<file path="config.mk">
export PLATFORM = asap7
export DESIGN_NAME = matmul_engine
export DESIGN_NICKNAME = d
export VERILOG_FILES = /design/src/rtl/matmul_engine.sv
export SDC_FILE = /design/constraint.sdc
export NUM_CORES = 1
export LEC_CHECK = 0
export BUFFER_PORTS_ARGS = -buffer_cell BUFx2_ASAP7_75t_R
export CELL_PAD_IN_SITES_DETAIL_PLACEMENT = 2
export CELL_PAD_IN_SITES_GLOBAL_PLACEMENT = 2
export CORE_MARGIN = 2
export CORE_UTILIZATION = 44
export CORNER = BC
export DETAILED_ROUTE_END_ITERATION = 12
export HOLD_SLACK_MARGIN = 8.0
export PLACE_DENSITY_LB_ADDON = 0.25
export SLEW_MARGIN = 10
export SYNTH_ARGS = -nofsm -noshare
export SYNTH_HDL_FRONTEND = slang
export SYNTH_SLANG_ARGS = --single-unit
export TNS_END_PERCENT = 50
</file>
<file path="constraint.sdc">
# times in ps, capacitances in fF
create_clock -name clk -period 880 [get_ports clk]
set_input_delay 88 -clock clk [delete_from_list [all_inputs] [get_ports clk]]
set_output_delay 88 -clock clk [all_outputs]
set_load 1 [all_outputs]
</file>
<file path="src/rtl/matmul_engine.sv">
// Purpose: N x N unsigned matrix multiply C = A x B, streamed row-major over valid/ready.
// Latency: first element N+1 cycles after start; with ready held high, one element per N+2 cycles.
// Backpressure: while res_ready is low, res_data and res_last are held and no further memory reads occur.
module matmul_engine #(
  parameter int DATA_W = 8,
  parameter int MAX_N  = 4,
  parameter int ADDR_W = 4,
  parameter int ACC_W  = 18
) (
  input  logic              clk,
  input  logic              rst,
  input  logic              start,
  input  logic [2:0]        size,
  output logic [ADDR_W-1:0] a_addr,
  input  logic [DATA_W-1:0] a_data,
  output logic [ADDR_W-1:0] b_addr,
  input  logic [DATA_W-1:0] b_data,
  output logic [ACC_W-1:0]  res_data,
  output logic              res_valid,
  input  logic              res_ready,
  output logic              res_last,
  output logic              busy,
  output logic              done,
  output logic              err
);

  typedef enum logic [2:0] {IDLE, MAC, DRAIN, OUT, FIN} state_t;

  localparam logic [2:0] MAX_N_S = 3'(MAX_N);

  state_t              state_q, state_d;
  logic [2:0]          n_q, i_q, j_q, k_q;
  logic [2:0]          n_m1;
  logic [ACC_W-1:0]    acc_q;
  logic [2*DATA_W-1:0] prod;
  logic                size_ok, last_el, accept;

  assign n_m1    = n_q - 3'd1;
  assign size_ok = (size != 3'd0) && (size <= MAX_N_S);
  assign last_el = (i_q == n_m1) && (j_q == n_m1);
  assign accept  = res_valid && res_ready;
  assign prod    = {{DATA_W{1'b0}}, a_data} * {{DATA_W{1'b0}}, b_data};
  assign busy    = (state_q != IDLE);

  always_ff @(posedge clk or posedge rst) begin
    if (rst) state_q <= IDLE;
    else     state_q <= state_d;
  end

  // Addresses follow the counters; the counters only move in IDLE->MAC, MAC and OUT->MAC,
  // so the address ports naturally hold their last value in every other state.
  always_comb begin
    state_d = state_q;
    a_addr  = ADDR_W'(i_q) * ADDR_W'(n_q) + ADDR_W'(k_q);
    b_addr  = ADDR_W'(k_q) * ADDR_W'(n_q) + ADDR_W'(j_q);
    case (state_q)
      IDLE:    if (start && size_ok) state_d = MAC;
      MAC:     if (k_q == n_m1)      state_d = DRAIN;
      DRAIN:                         state_d = OUT;
      OUT:     if (accept)           state_d = res_last ? FIN : MAC;
      FIN:                           state_d = IDLE;
      default:                       state_d = IDLE;
    endcase
  end

  always_ff @(posedge clk or posedge rst) begin
    if (rst) begin
      n_q       <= '0;
      i_q       <= '0;
      j_q       <= '0;
      k_q       <= '0;
      acc_q     <= '0;
      res_data  <= '0;
      res_valid <= 1'b0;
      res_last  <= 1'b0;
      done      <= 1'b0;
      err       <= 1'b0;
    end else begin
      done <= 1'b0;
      err  <= 1'b0;
      case (state_q)
        IDLE: begin
          if (start) begin
            if (size_ok) begin
              n_q   <= size;
              i_q   <= '0;
              j_q   <= '0;
              k_q   <= '0;
              acc_q <= '0;
            end else begin
              err  <= 1'b1;
              done <= 1'b1;
            end
          end
        end
        MAC: begin
          // read data lags the address by one cycle, so this edge carries the product for k-1
          if (k_q != 3'd0) acc_q <= acc_q + ACC_W'(prod);
          if (k_q != n_m1) k_q <= k_q + 3'd1;
        end
        DRAIN: begin
          res_data  <= acc_q + ACC_W'(prod);
          res_valid <= 1'b1;
          res_last  <= last_el;
        end
        OUT: begin
          if (accept) begin
            res_valid <= 1'b0;
            res_last  <= 1'b0;
            acc_q     <= '0;
            if (!res_last) begin
              k_q <= '0;
              if (j_q == n_m1) begin
                j_q <= '0;
                i_q <= i_q + 3'd1;
              end else begin
                j_q <= j_q + 3'd1;
              end
            end
          end
        end
        FIN:     done <= 1'b1;
        default: ;
      endcase
    end
  end

endmodule

</file>
; ---- Word-level counts from Yosys, hierarchy flattened
; Cells that the tools add are included.
[word_totals]
reg_bits = 55
latchBits = 0
mem_bits_rw = 0
mem_bits_ro = 0
in_bits = 23
word_cells = 88
memories = 0
[classes]
add_sub_neg = 7
n_mul = 3
div = 0
magnitude_cmp = 1
eq_ne = 17
shift = 0
muxes = 31
bitwise = 0
reduce_logical = 18
[op_table]
columns = op, n
row1 = 18-bit 2-to-1 mux, 4
row2 = 18-bit case mux with 3 select lines, 1
row3 = 3-bit 2-to-1 mux, 15
row4 = 18-bit by 16-bit adder with 18-bit output, 1
row5 = "2-bit != test, second input constant", 9
row6 = 8-bit by 8-bit multiplier with 16-bit output, 1
row7 = 3-bit case mux with 2 select lines, 2
row8 = 3-bit case mux with 4 select lines, 1
row9 = 6-bit AND reduction, 2
row10 = 3-bit nonzero test, 4
row11 = 5-bit AND reduction, 2
row12 = "3-bit by 1-bit adder with 3-bit output, second input constant", 3
row13 = 3-bit equality test, 3
row14 = 3-bit case mux with 3 select lines, 1
row15 = 4-bit by 3-bit adder with 4-bit output, 2
row16 = 3-bit by 3-bit multiplier with 4-bit output, 2
row17 = "3-bit by 2-bit equality test with 1-bit output, second input constant", 2
row18 = 1-bit case mux with 2 select lines, 3
row19 = 3-bit AND reduction, 2
row20 = 1-bit logical AND, 4
row21 = 1-bit 2-to-1 mux, 4
row22 = 2-bit nonzero test, 2
row23 = "3-bit by 1-bit equality test with 1-bit output, second input constant", 1
row24 = "3-bit equality test, second input constant", 1
row25 = 5 further kinds, 5

; ---- Depth between registers and ports, before layout
; Gate-level depths: netlist of run 1.
[depth]
ltp_word = 6
ltp_mapped = 18
mapped_depth_nobuf = 17

; ---- Worst setup path before layout of run 1
; Ideal clock, no wire load.
[synth_path]
kind = input to register
start = in b_data[0]
end = reg acc_q[16]
setup_time_ps = 5.7
arrival_time_ps = 497.7
required_time_ps = 874.3
path_slack_ps = 376.6
path_stages = 14
path_buffers = 1
cell_sequence = BUFx2 > NAND2x1 > FAx1 > FAx1 > XOR2x2 > FAx1 > FAx1 > INVx1 > MAJx2 > OA21x2 > OA21x2 > OR3x1 > AND5x1 > OR3x1
[synth_between]
elab_chain_cells = 4
[synth_rtl]
columns = item, line
row1 = start: declaration, 17  ; input logic [DATA_W-1:0] b_data,
row2 = 8-bit by 8-bit multiplier with 16-bit output, 42  ; assign prod = {{DATA_W{1'b0}}, a_data} * {{DATA_W{1'b0}}, b_data};
row3 = 18-bit by 16-bit adder with 18-bit output, 98  ; if (k_q != 3'd0) acc_q <= acc_q + ACC_W'(prod);
row4 = 18-bit 2-to-1 mux, 98
row5 = 18-bit case mux with 3 select lines, 81  ; case (state_q)
row6 = end signal: assignment, 98
row7 = end: declaration, 34  ; logic [ACC_W-1:0] acc_q;
; No other way between the ends. The select of a mux whose other input is x is not followed.
; A chain may end at the register's enable or synchronous reset.

; ---- Worst setup path after layout of run 1
[layout_path]
start = in b_data[1]
end = reg acc_q[16]
; The elaborated chain is that of the path after synthesis.

==> reports/qor.txt, run 1 <==
status - completed
drt first pass iters - 4
number of diodes - 0
Worst-path clk slew - 24 ps
Hold Path Stages - 1
placed standard-cell area - 92.8 um^2
Max VDD drop - 2.36 mV
ratio of final minimum period to clock period - 0.565
Core ar. - 192 um^2
Crit path required time - 920 ps
Synth Register Bits - 55
worst reg2reg path endpoint - acc_q[16]$_DFFE_PP0P_
Critical Path Start Type - input pin
Setup Skew - 4.85 ps
wire per inst - 2.12 um
Crit path max-delay family - adder cells
RSZ-0062 raised after global routing - no
HP Class - reg2reg
crit path launch - b_data[1]
Die H - 18.0 um
Synth Instances - 689
share of post-route cells with drive strength above 1 - 0.346
# fillers - 1,288
maximum clock insertion buffer count - 2
Fin. Hold Viols - 0
Max Transition Viols Final - 0
max_cap viols - 0
placed insts - 861
M4 wire len - 96 um
Detail Placement HPWL - 1550 um
clk sink count - 55
Synth top area share - 0.241
Num CTS Buffers - 5
Pwr Total - 1.05 mW
Largest stage delay, worst path - 77 ps
Slowest-stage cell, CP - FAx1
Critical Path Fanout Max - 13
post-cts hold buffer count - 0
global route overflow - 0
# rows - 51
critical-path cell list - BUFx2, NAND2x1, FAx1, FAx1, XOR2x2, FAx1, FAx1, INVx1, MAJx2, OA21x2, OA21x2, OR3x1, AND5x1, OR3x1
Hold Crit Start - acc_q[11]$_DFFE_PP0P_
Crit Path Class - in2reg
Iter 0 DRT Violations - 138
total number of vias - 5,828
final setup TNS - 0 ps
final setup fails - 0
Root Driver - BUFx4
Leakage - 56.9 nW
critical path's most frequent cell - FAx1
M2 WL - 676 um
Die W - 18.0 um
Setup crit end kind - flip-flop
GRT Util Overall - 0.0709
WHS Endpoint - acc_q[11]$_DFFE_PP0P_
pin count of the biggest net entering global routing - 56
post-route ant nets - 0
worst-skew pair later-pin latency - 47 ps
arrival time worst endpoint - 538 ps
Netlist Area Pre-Place - 86.6 um^2
# nets final - 843
Post-synth ARST share - 1.00
CTS tree - built
Mean Syn Cell Area - 0.126 um^2
minimum clock period - 497 ps
htree depth - 2
starting density of the core - 0.451
postcts setup bufs - 0
first-pass GRT wire length - 3060 um
routability congestion estimate - 0.579
number of vias per cell - 6.71
cts repair resizes - 0
WL final - 1840 um
Power Dens Cells - 11,200 nW/um^2
DIE AREA - 325 um^2
vias in the first global route - 6,062
Area contributors post-synth - DFFASRHQNx1 24%, FAx1 13%, XNOR2x2 8.5%
Worst Tran Pin Value - 147 ps
Routed M3 length - 1020 um
fmax - 2010 MHz
area grow syn2layout - 8.56%
Synth cell types - 38
Placement Setup Slack - 333 ps
YS warnings - 1
drc violations - 0
sequential area share after synthesis - 0.241
count of boundary I/O pins - 54
Top FF cell, synth - DFFASRHQNx1
Worst R2R Setup Slack - 420 ps
worst r2r path cells - 12
Critical path buffers and inverters - 2
Port Buffer Count - 53
PnR worst setup slack - 383 ps
fin area - 94.0 um^2
Layout Cells excl Fill - 869
Slew Limit Headroom - 0.541
area leader, netlist - DFFASRHQNx1
Layout Utilization - 0.490
hold_ws - 40.0 ps
reg2reg start - acc_q[5]$_DFFE_PP0P_
-- power by group --
part           total, mW  switching [mW]  leakage, nW  internal [mW]
Sequential         0.193          0.0564         6.10          0.136
Clock             0.0566          0.0331        0.784         0.0236
Combinational      0.803           0.396         50.1          0.407
-- cells in the final DEF (no fill, tap or decap), drive strengths merged --
master,instances
FA,54
AND2,66
CKINVDC,1
AO22,8
NOR3,3
AND4,7
DFFASRHQN,55
AO221,2
AND3,23
OR4,6
AOI211,2
TIEHI,55
INV,115
AO21,31
NAND3,1
AND5,4
OR2,15
XOR2,23
OAI22,7
NOR2,34
NAND2,58
AOI22,1
XNOR2,48
OR3,14
MAJ,12
BUF,60
AO32,3
AOI21,11
AO31,2
OA211,5
OAI21,9
OA21,30
OA31,2
-- flip-flops by register name, indices dropped and copies added, names as in the netlist --
| signal | flops |
|---|---|
| i_q | 3 |
| j_q | 3 |
| res_last | 1 |
| acc_q | 18 |
| n_q | 3 |
| res_valid | 1 |
| done | 1 |
| state_q | 3 |
| err | 1 |
| k_q | 3 |
| res_data | 18 |
-- synth_stat cells (2+ instances only) --
master       instances
INVx1              113
AND2x2              66
NAND2x1             58
DFFASRHQNx1         55
FAx1                54
XNOR2x2             46
NOR2x1              34
BUFx2               33
AO21x1              31
OA21x2              30
AND3x1              23
XOR2x2              23
OR2x2               15
OR3x1               14
MAJx2               12
AOI21x1             11
OAI21x1              9
AO22x1               8
OAI22x1              7
AND4x1               6
OR4x1                6
OA211x2              5
AND5x1               4
AO32x1               3
BUFx6f               3
NOR3x1               3
AO221x1              2
AO31x2               2
AOI211x1             2
OA31x2               2
XNOR2x1              2
-- layout make-up --
type | instances | area (um^2) | area share
repair buffers | 54 | 3.95 | 0.0420
multi-input cells | 481 | 57.6 | 0.613
clock inverters | 2 | 0.423 | 0.00450
inverters | 114 | 5.00 | 0.0532
flip-flops and latches | 55 | 20.8 | 0.222
well taps | 102 | 2.97 | 0.0316
clock buffers | 6 | 0.744 | 0.00791
tie cells | 55 | 2.41 | 0.0256
-- metal layers --
layer,share of wire,track usage
M2,0.37,0.149
M3,0.55,0.164
M6,0,0
M7,0,0
M4,0.052,0.0109
M5,0.024,0.0146
-- logic make-up (layout without fill, tap and decap cells) --
| family | Yosys count | after routing | synth area share |
|---|---|---|---|
| xor gates and xnor gates | 71 | 71 | 0.132 |
| AOI/OAI and AO/OA | 113 | 113 | 0.148 |
| and+or+nand+nor | 231 | 231 | 0.240 |
| buffers and inverters | 152 | 176 | 0.0930 |
| DFF | 55 | 55 | 0.241 |
| adders and majority gates | 66 | 66 | 0.146 |
| other | 1 | 55 | 0.000505 |
-- worst max path at each step --
stage                       endpoint  slack (ps)  cells after the start
6_report       acc_q[16]$_DFFE_PP0P_         383                     14
2_1_floorplan  acc_q[16]$_DFFE_PP0P_         377                     14
3_3_place_gp   acc_q[16]$_DFFE_PP0P_         353                     14
4_1_cts        acc_q[16]$_DFFE_PP0P_         382                     14
3_5_place_dp   acc_q[16]$_DFFE_PP0P_         333                     14
5_1_grt        acc_q[16]$_DFFE_PP0P_         364                     14
-- worst reg2reg max path, delay by kind of cell (launching register included) --
kind / cells / stage delay (ps)
xor gates and xnor gates: 1 / 33
AOI/OAI and AO/OA: 2 / 43
adders and majority gates: 5 / 251
buffers and inverters: 1 / 14
DFF: 1 / 54
and+or+nand+nor: 3 / 62
Note: power is estimated with default switching activity, not from simulation.
==> run 2: changes to the inputs <==
--- a/config.mk
+++ b/config.mk
@@ -9,7 +9,7 @@
 export CELL_PAD_IN_SITES_DETAIL_PLACEMENT = 2
 export CELL_PAD_IN_SITES_GLOBAL_PLACEMENT = 2
 export CORE_MARGIN = 2
-export CORE_UTILIZATION = 44
+export CORE_UTILIZATION = 40
 export CORNER = BC
 export DETAILED_ROUTE_END_ITERATION = 12
 export HOLD_SLACK_MARGIN = 8.0
==> constraint.sdc (replaced) <==
# times in ps, capacitances in fF
create_clock -name clk -period 470 [get_ports clk]
set_input_delay 47 -clock clk [delete_from_list [all_inputs] [get_ports clk]]
set_output_delay 47 -clock clk [all_outputs]
set_load 1 [all_outputs]
==> reports/qor.txt, run 2 (synthesized netlist as in run 1, its figures left out) <==
status - completed
placed insts - 880
Num CTS Buffers - 5
Die H - 18.7 um
pin count of the biggest net entering global routing - 36
crit path launch - acc_q[8]$_DFFE_PP0P_
htree depth - 2
number of vias per cell - 6.60
post-route ant nets - 0
area grow syn2layout - 10.6%
arrival time worst endpoint - 476 ps
Die W - 18.7 um
share of post-route cells with drive strength above 1 - 0.360
global route overflow - 0
Max Transition Viols Final - 0
Critical Path Start Type - flip-flop
first-pass GRT wire length - 3120 um
multi-input logic area - 57.6 um^2
maximum clock insertion buffer count - 2
Worst Tran Pin Value - 149 ps
Layout Utilization - 0.457
clk sink count - 55
Worst-path clk slew - 28 ps
routability congestion estimate - 0.560
minimum clock period - 432 ps
number of diodes - 0
Power Dens Cells - 21,000 nW/um^2
cts repair resizes - 0
Port Buffer Count - 53
Hold Path Stages - 3
# fillers - 1,428
Max VDD drop - 4.83 mV
count of boundary I/O pins - 54
starting density of the core - 0.413
fmax - 2310 MHz
Placement Setup Slack - -26.0 ps
drc violations - 0
# rows - 53
DIE AREA - 350 um^2
hold_ws - 13.9 ps
ratio of final minimum period to clock period - 0.920
final setup TNS - 0 ps
Fin. Hold Viols - 0
wire per inst - 2.15 um
WL final - 1910 um
Slew Limit Headroom - 0.533
Root Driver - BUFx4
total number of vias - 5,876
Setup Skew - 4.72 ps
worst-skew pair later-pin latency - 48 ps
register area - 20.8 um^2
Core ar. - 209 um^2
Hold Crit Start - start
Detail Placement HPWL - 1630 um
Critical Path Fanout Max - 4
GRT Util Overall - 0.0678
# nets final - 860
Iter 0 DRT Violations - 103
Layout Cells excl Fill - 890
HP Class - in2reg
max_cap viols - 0
most frequent cells in the layout - 113 x INVx1, 66 x AND2x2, 58 x NAND2x1, 55 x DFFASRHQNx1, 55 x TIEHIx1
RSZ-0062 raised after global routing - no
reg2reg start - acc_q[8]$_DFFE_PP0P_
final setup fails - 0
Leakage - 58.1 nW
vias in the first global route - 6,115
drt first pass iters - 3
worst r2r path cells - 15
Largest regs - acc_q: 18 flops, res_data: 18 flops
PnR worst setup slack - 37.5 ps
Crit Path Class - reg2reg
commonest non-fill, non-tap cell in the layout - INVx1
Setup crit end kind - flip-flop
Crit path required time - 513 ps
CTS tree - built
[run 2: area by class of cell]
cell class,count,area share
Clock buffer,5,0.00533
Clock inverter,3,0.00838
Inverter,114,0.0522
Multi-Input combinational cell,481,0.602
Sequential cell,55,0.218
Tap cell,106,0.0323
Tie cell,55,0.0251
Timing Repair Buffer,71,0.0568
[run 2: critical path, stage by stage, from the launching register on]
cell and delay (ps):
DFFASRHQNx1 43, INVx1 16, AND3x1 29, NOR2x1 15
FAx1 30, INVx1 14, FAx1 31, INVx1 15
FAx1 60, XOR2x2 31, AND2x2 16, OA211x2 30
OAI21x1 20, AOI211x1 24, OR3x1 29, AO32x1 22
[run 2: routing by layer]
| metal | global-route usage | vias to the layer above | wire length, um |
|---|---|---|---|
| M7 | 0 | - | 0 |
| M6 | 0 | 0 | 0 |
| M5 | 0.0144 | 0 | 50 |
| M4 | 0.0109 | 41 | 73 |
| M3 | 0.162 | 156 | 1090 |
| M2 | 0.137 | 3503 | 698 |
| M1 | - | 2176 | - |
[run 2: power by group]
group / internal [mW] / switching [mW]
Sequential: 0.255 / 0.0819
Clock: 0.0333 / 0.0692
Combinational: 0.792 / 0.783
[run 2: path summary, 6_finish.rpt]
kind | endpoint | slack, ps
max | acc_q[17]$_DFFE_PP0P_ | 38
min | err$_DFF_PP0_ | 14
max reg2reg | acc_q[17]$_DFFE_PP0P_ | 38
min reg2reg | acc_q[11]$_DFFE_PP0P_ | 40
max in group asynchronous | res_data[12]$_DFFE_PP0P_ | 352
min in group asynchronous | res_data[1]$_DFFE_PP0P_ | 28
[run 2: repair_timing]
action | CTS | global route
hold endpoints to repair | 0 | 0
setup endpoints to repair | 0 | 5
hold buffers | 0 | 0
setup buffers | 0 | 2
[run 2: stage by stage]
stage                     cell area (um^2)  total power [mW]
after floorplan                       88.9              1.70
after global placement                94.2              1.89
after detailed placement              94.2              1.92
after CTS                             95.6              2.02
after global routing                  95.7              2.10
final                                 95.7              2.01
==> run 3: changes to the inputs <==
--- a/config.mk
+++ b/config.mk
@@ -5,6 +5,7 @@
 export SDC_FILE = /design/constraint.sdc
 export NUM_CORES = 1
 export LEC_CHECK = 0
+export ABC_AREA = 1
 export BUFFER_PORTS_ARGS = -buffer_cell BUFx2_ASAP7_75t_R
 export CELL_PAD_IN_SITES_DETAIL_PLACEMENT = 2
 export CELL_PAD_IN_SITES_GLOBAL_PLACEMENT = 2
==> reports/qor.txt, run 3 <==
Max Used Layer - M5
fin area - 93.6 um^2
Synth cell types - 36
Mean Syn Cell Area - 0.126 um^2
Max VDD drop - 2.38 mV
Comb power frac - 0.690
M2 WL - 709 um
Die W - 18.6 um
Root Driver - BUFx4
Largest stage delay, worst path - 54 ps
wire per inst - 2.09 um
Pwr Total - 0.695 mW
Num CTS Buffers - 5
count of boundary I/O pins - 54
clock share of power - 0.145
Die H - 18.6 um
M4 wire len - 115 um
Post-synth top cells - 127 x INVx1, 67 x NOR2x1, 67 x XOR2x2
sequential area share after synthesis - 0.245
ratio of final minimum period to clock period - 0.917
maximum clock insertion buffer count - 2
# rows - 53
area leader, netlist - DFFASRHQNx1
placed standard-cell area - 92.2 um^2
minimum clock period - 431 ps
hold_ws - 10.8 ps
first-pass GRT wire length - 2970 um
crit path launch - acc_q[6]$_DFFE_PP0P_
Worst-path clk slew - 25 ps
Routed M3 length - 970 um
Pint - 0.367 mW
global route overflow - 0
critical-path cell list - FAx1, FAx1, INVx1, FAx1, INVx1, FAx1, NAND2x1, INVx1, AOI21x1, AOI21x1, OAI21x1, AND3x1, NAND2x1, NAND3x1, NAND2x1, AOI21x1
htree depth - 2
routability congestion estimate - 0.568
worst-skew pair later-pin latency - 47 ps
clk sink count - 55
number of diodes - 0
Largest regs - acc_q: 18 flops, res_data: 18 flops
Synth top area share - 0.245
Core ar. - 208 um^2
status - completed
Setup crit end kind - flip-flop
vias in the first global route - 5,765
Port Buffer Count - 53
Crit Path Class - reg2reg
most frequent cells in the layout - 127 x INVx1, 67 x NOR2x1, 67 x XOR2x2, 63 x AND2x2
fmax - 2320 MHz
critical path's most frequent cell - FAx1
DIE AREA - 346 um^2
PnR worst setup slack - 38.8 ps
CTS tree - built
Setup Skew - 3.28 ps
WL final - 1830 um
Layout Utilization - 0.450
placed insts - 863
Synth Instances - 677
starting density of the core - 0.410
GRT Util Overall - 0.0660
# nets final - 844
Layout Cells excl Fill - 874
final setup TNS - 0 ps
Synth Register Bits - 55
max_cap viols - 0
YS warnings - 1
Critical Path Fanout Max - 3
arrival time worst endpoint - 464 ps
post-route ant nets - 0
share of power burned in registers - 0.165
Post-synth ARST share - 1.00
number of vias per cell - 6.27
cts repair resizes - 0
Critical path buffers and inverters - 3
Hold Crit Start - size[1]
post-cts hold buffer count - 0
drc violations - 0
Slowest-stage cell, CP - DFFASRHQNx1
Placement Setup Slack - -20.5 ps
drt first pass iters - 2
postcts setup bufs - 0
commonest non-fill, non-tap cell in the layout - INVx1
pin count of the biggest net entering global routing - 34
Worst Tran Pin Value - 253 ps
Area contributors post-synth - DFFASRHQNx1 24%, FAx1 13%, XOR2x2 13%
Iter 0 DRT Violations - 89
Power Dens Cells - 7430 nW/um^2
Slew Limit Headroom - 0.208
Critical Path Start Type - flip-flop
Detail Placement HPWL - 1550 um
switch share - 0.472
Crit path required time - 503 ps
reg2reg start - acc_q[6]$_DFFE_PP0P_
Max Transition Viols Final - 0
area grow syn2layout - 9.88%
total number of vias - 5,482
Netlist Area Pre-Place - 85.2 um^2
HP Class - in2reg
final setup fails - 0
Top FF cell, synth - DFFASRHQNx1
Crit path max-delay family - adder cells
share of post-route cells with drive strength above 1 - 0.313
Fin. Hold Viols - 0
RSZ-0062 raised after global routing - no
switching power - 0.328 mW
library cell with the highest instance count after synthesis - INVx1
Leakage - 59.8 nW
## run 3: power groups by stage
stage	clock (mW)	sequential, mW	combinational, mW
floorplan	0	0.119	0.426
global placement	0	0.119	0.469
detailed placement	0	0.119	0.474
CTS	0.103	0.115	0.476
global route	0.108	0.115	0.505
finish	0.101	0.115	0.480
## run 3: cells by family after synthesis
group           synth area share
other cells             0.000514
compound gates             0.134
flops                      0.245
simple gates               0.243
buf+inv                    0.100
fa+ha+maj                  0.133
xor+xnor                   0.145
## run 3: worst reg2reg max path: stages (launching register included)
cell         delay [ps]
DFFASRHQNx1          54
FAx1                 49
FAx1                 40
INVx1                14
FAx1                 30
INVx1                14
FAx1                 51
NAND2x1              24
INVx1                15
AOI21x1              14
AOI21x1              14
OAI21x1              17
AND3x1               28
NAND2x1              15
NAND3x1              15
NAND2x1              13
AOI21x1              11
## run 3: metal layers
layer  GRT usage  vias up
M1             -     2046
M2         0.143     3225
M3         0.144      174
M4        0.0206       37
M5        0.0106        0
M6             0        0
M7             0        -
## run 3: path summary, 6_finish.rpt
path	endpoint	slack, ps	depth (start not counted)
setup reg to reg	res_data[17]$_DFFE_PP0P_	39	16
min in group asynchronous	res_data[12]$_DFFE_PP0P_	40	2
hold / removal	n_q[1]$_DFFE_PP0P_	11	2
max in group asynchronous	acc_q[10]$_DFFE_PP0P_	342	3
hold reg to reg	acc_q[14]$_DFFE_PP0P_	44	1
setup / recovery	res_data[17]$_DFFE_PP0P_	39	16
## run 3: cell type report
class / count / area [um^2]
tie: 55 / 2.41
inverter: 135 / 6.02
fill: 1362 / 114
multi-input combinational: 456 / 55.8
clock buffer: 5 / 0.510
tap: 106 / 3.09
sequential: 55 / 20.8
clock inverter: 3 / 0.554
timing repair buffer: 59 / 4.39
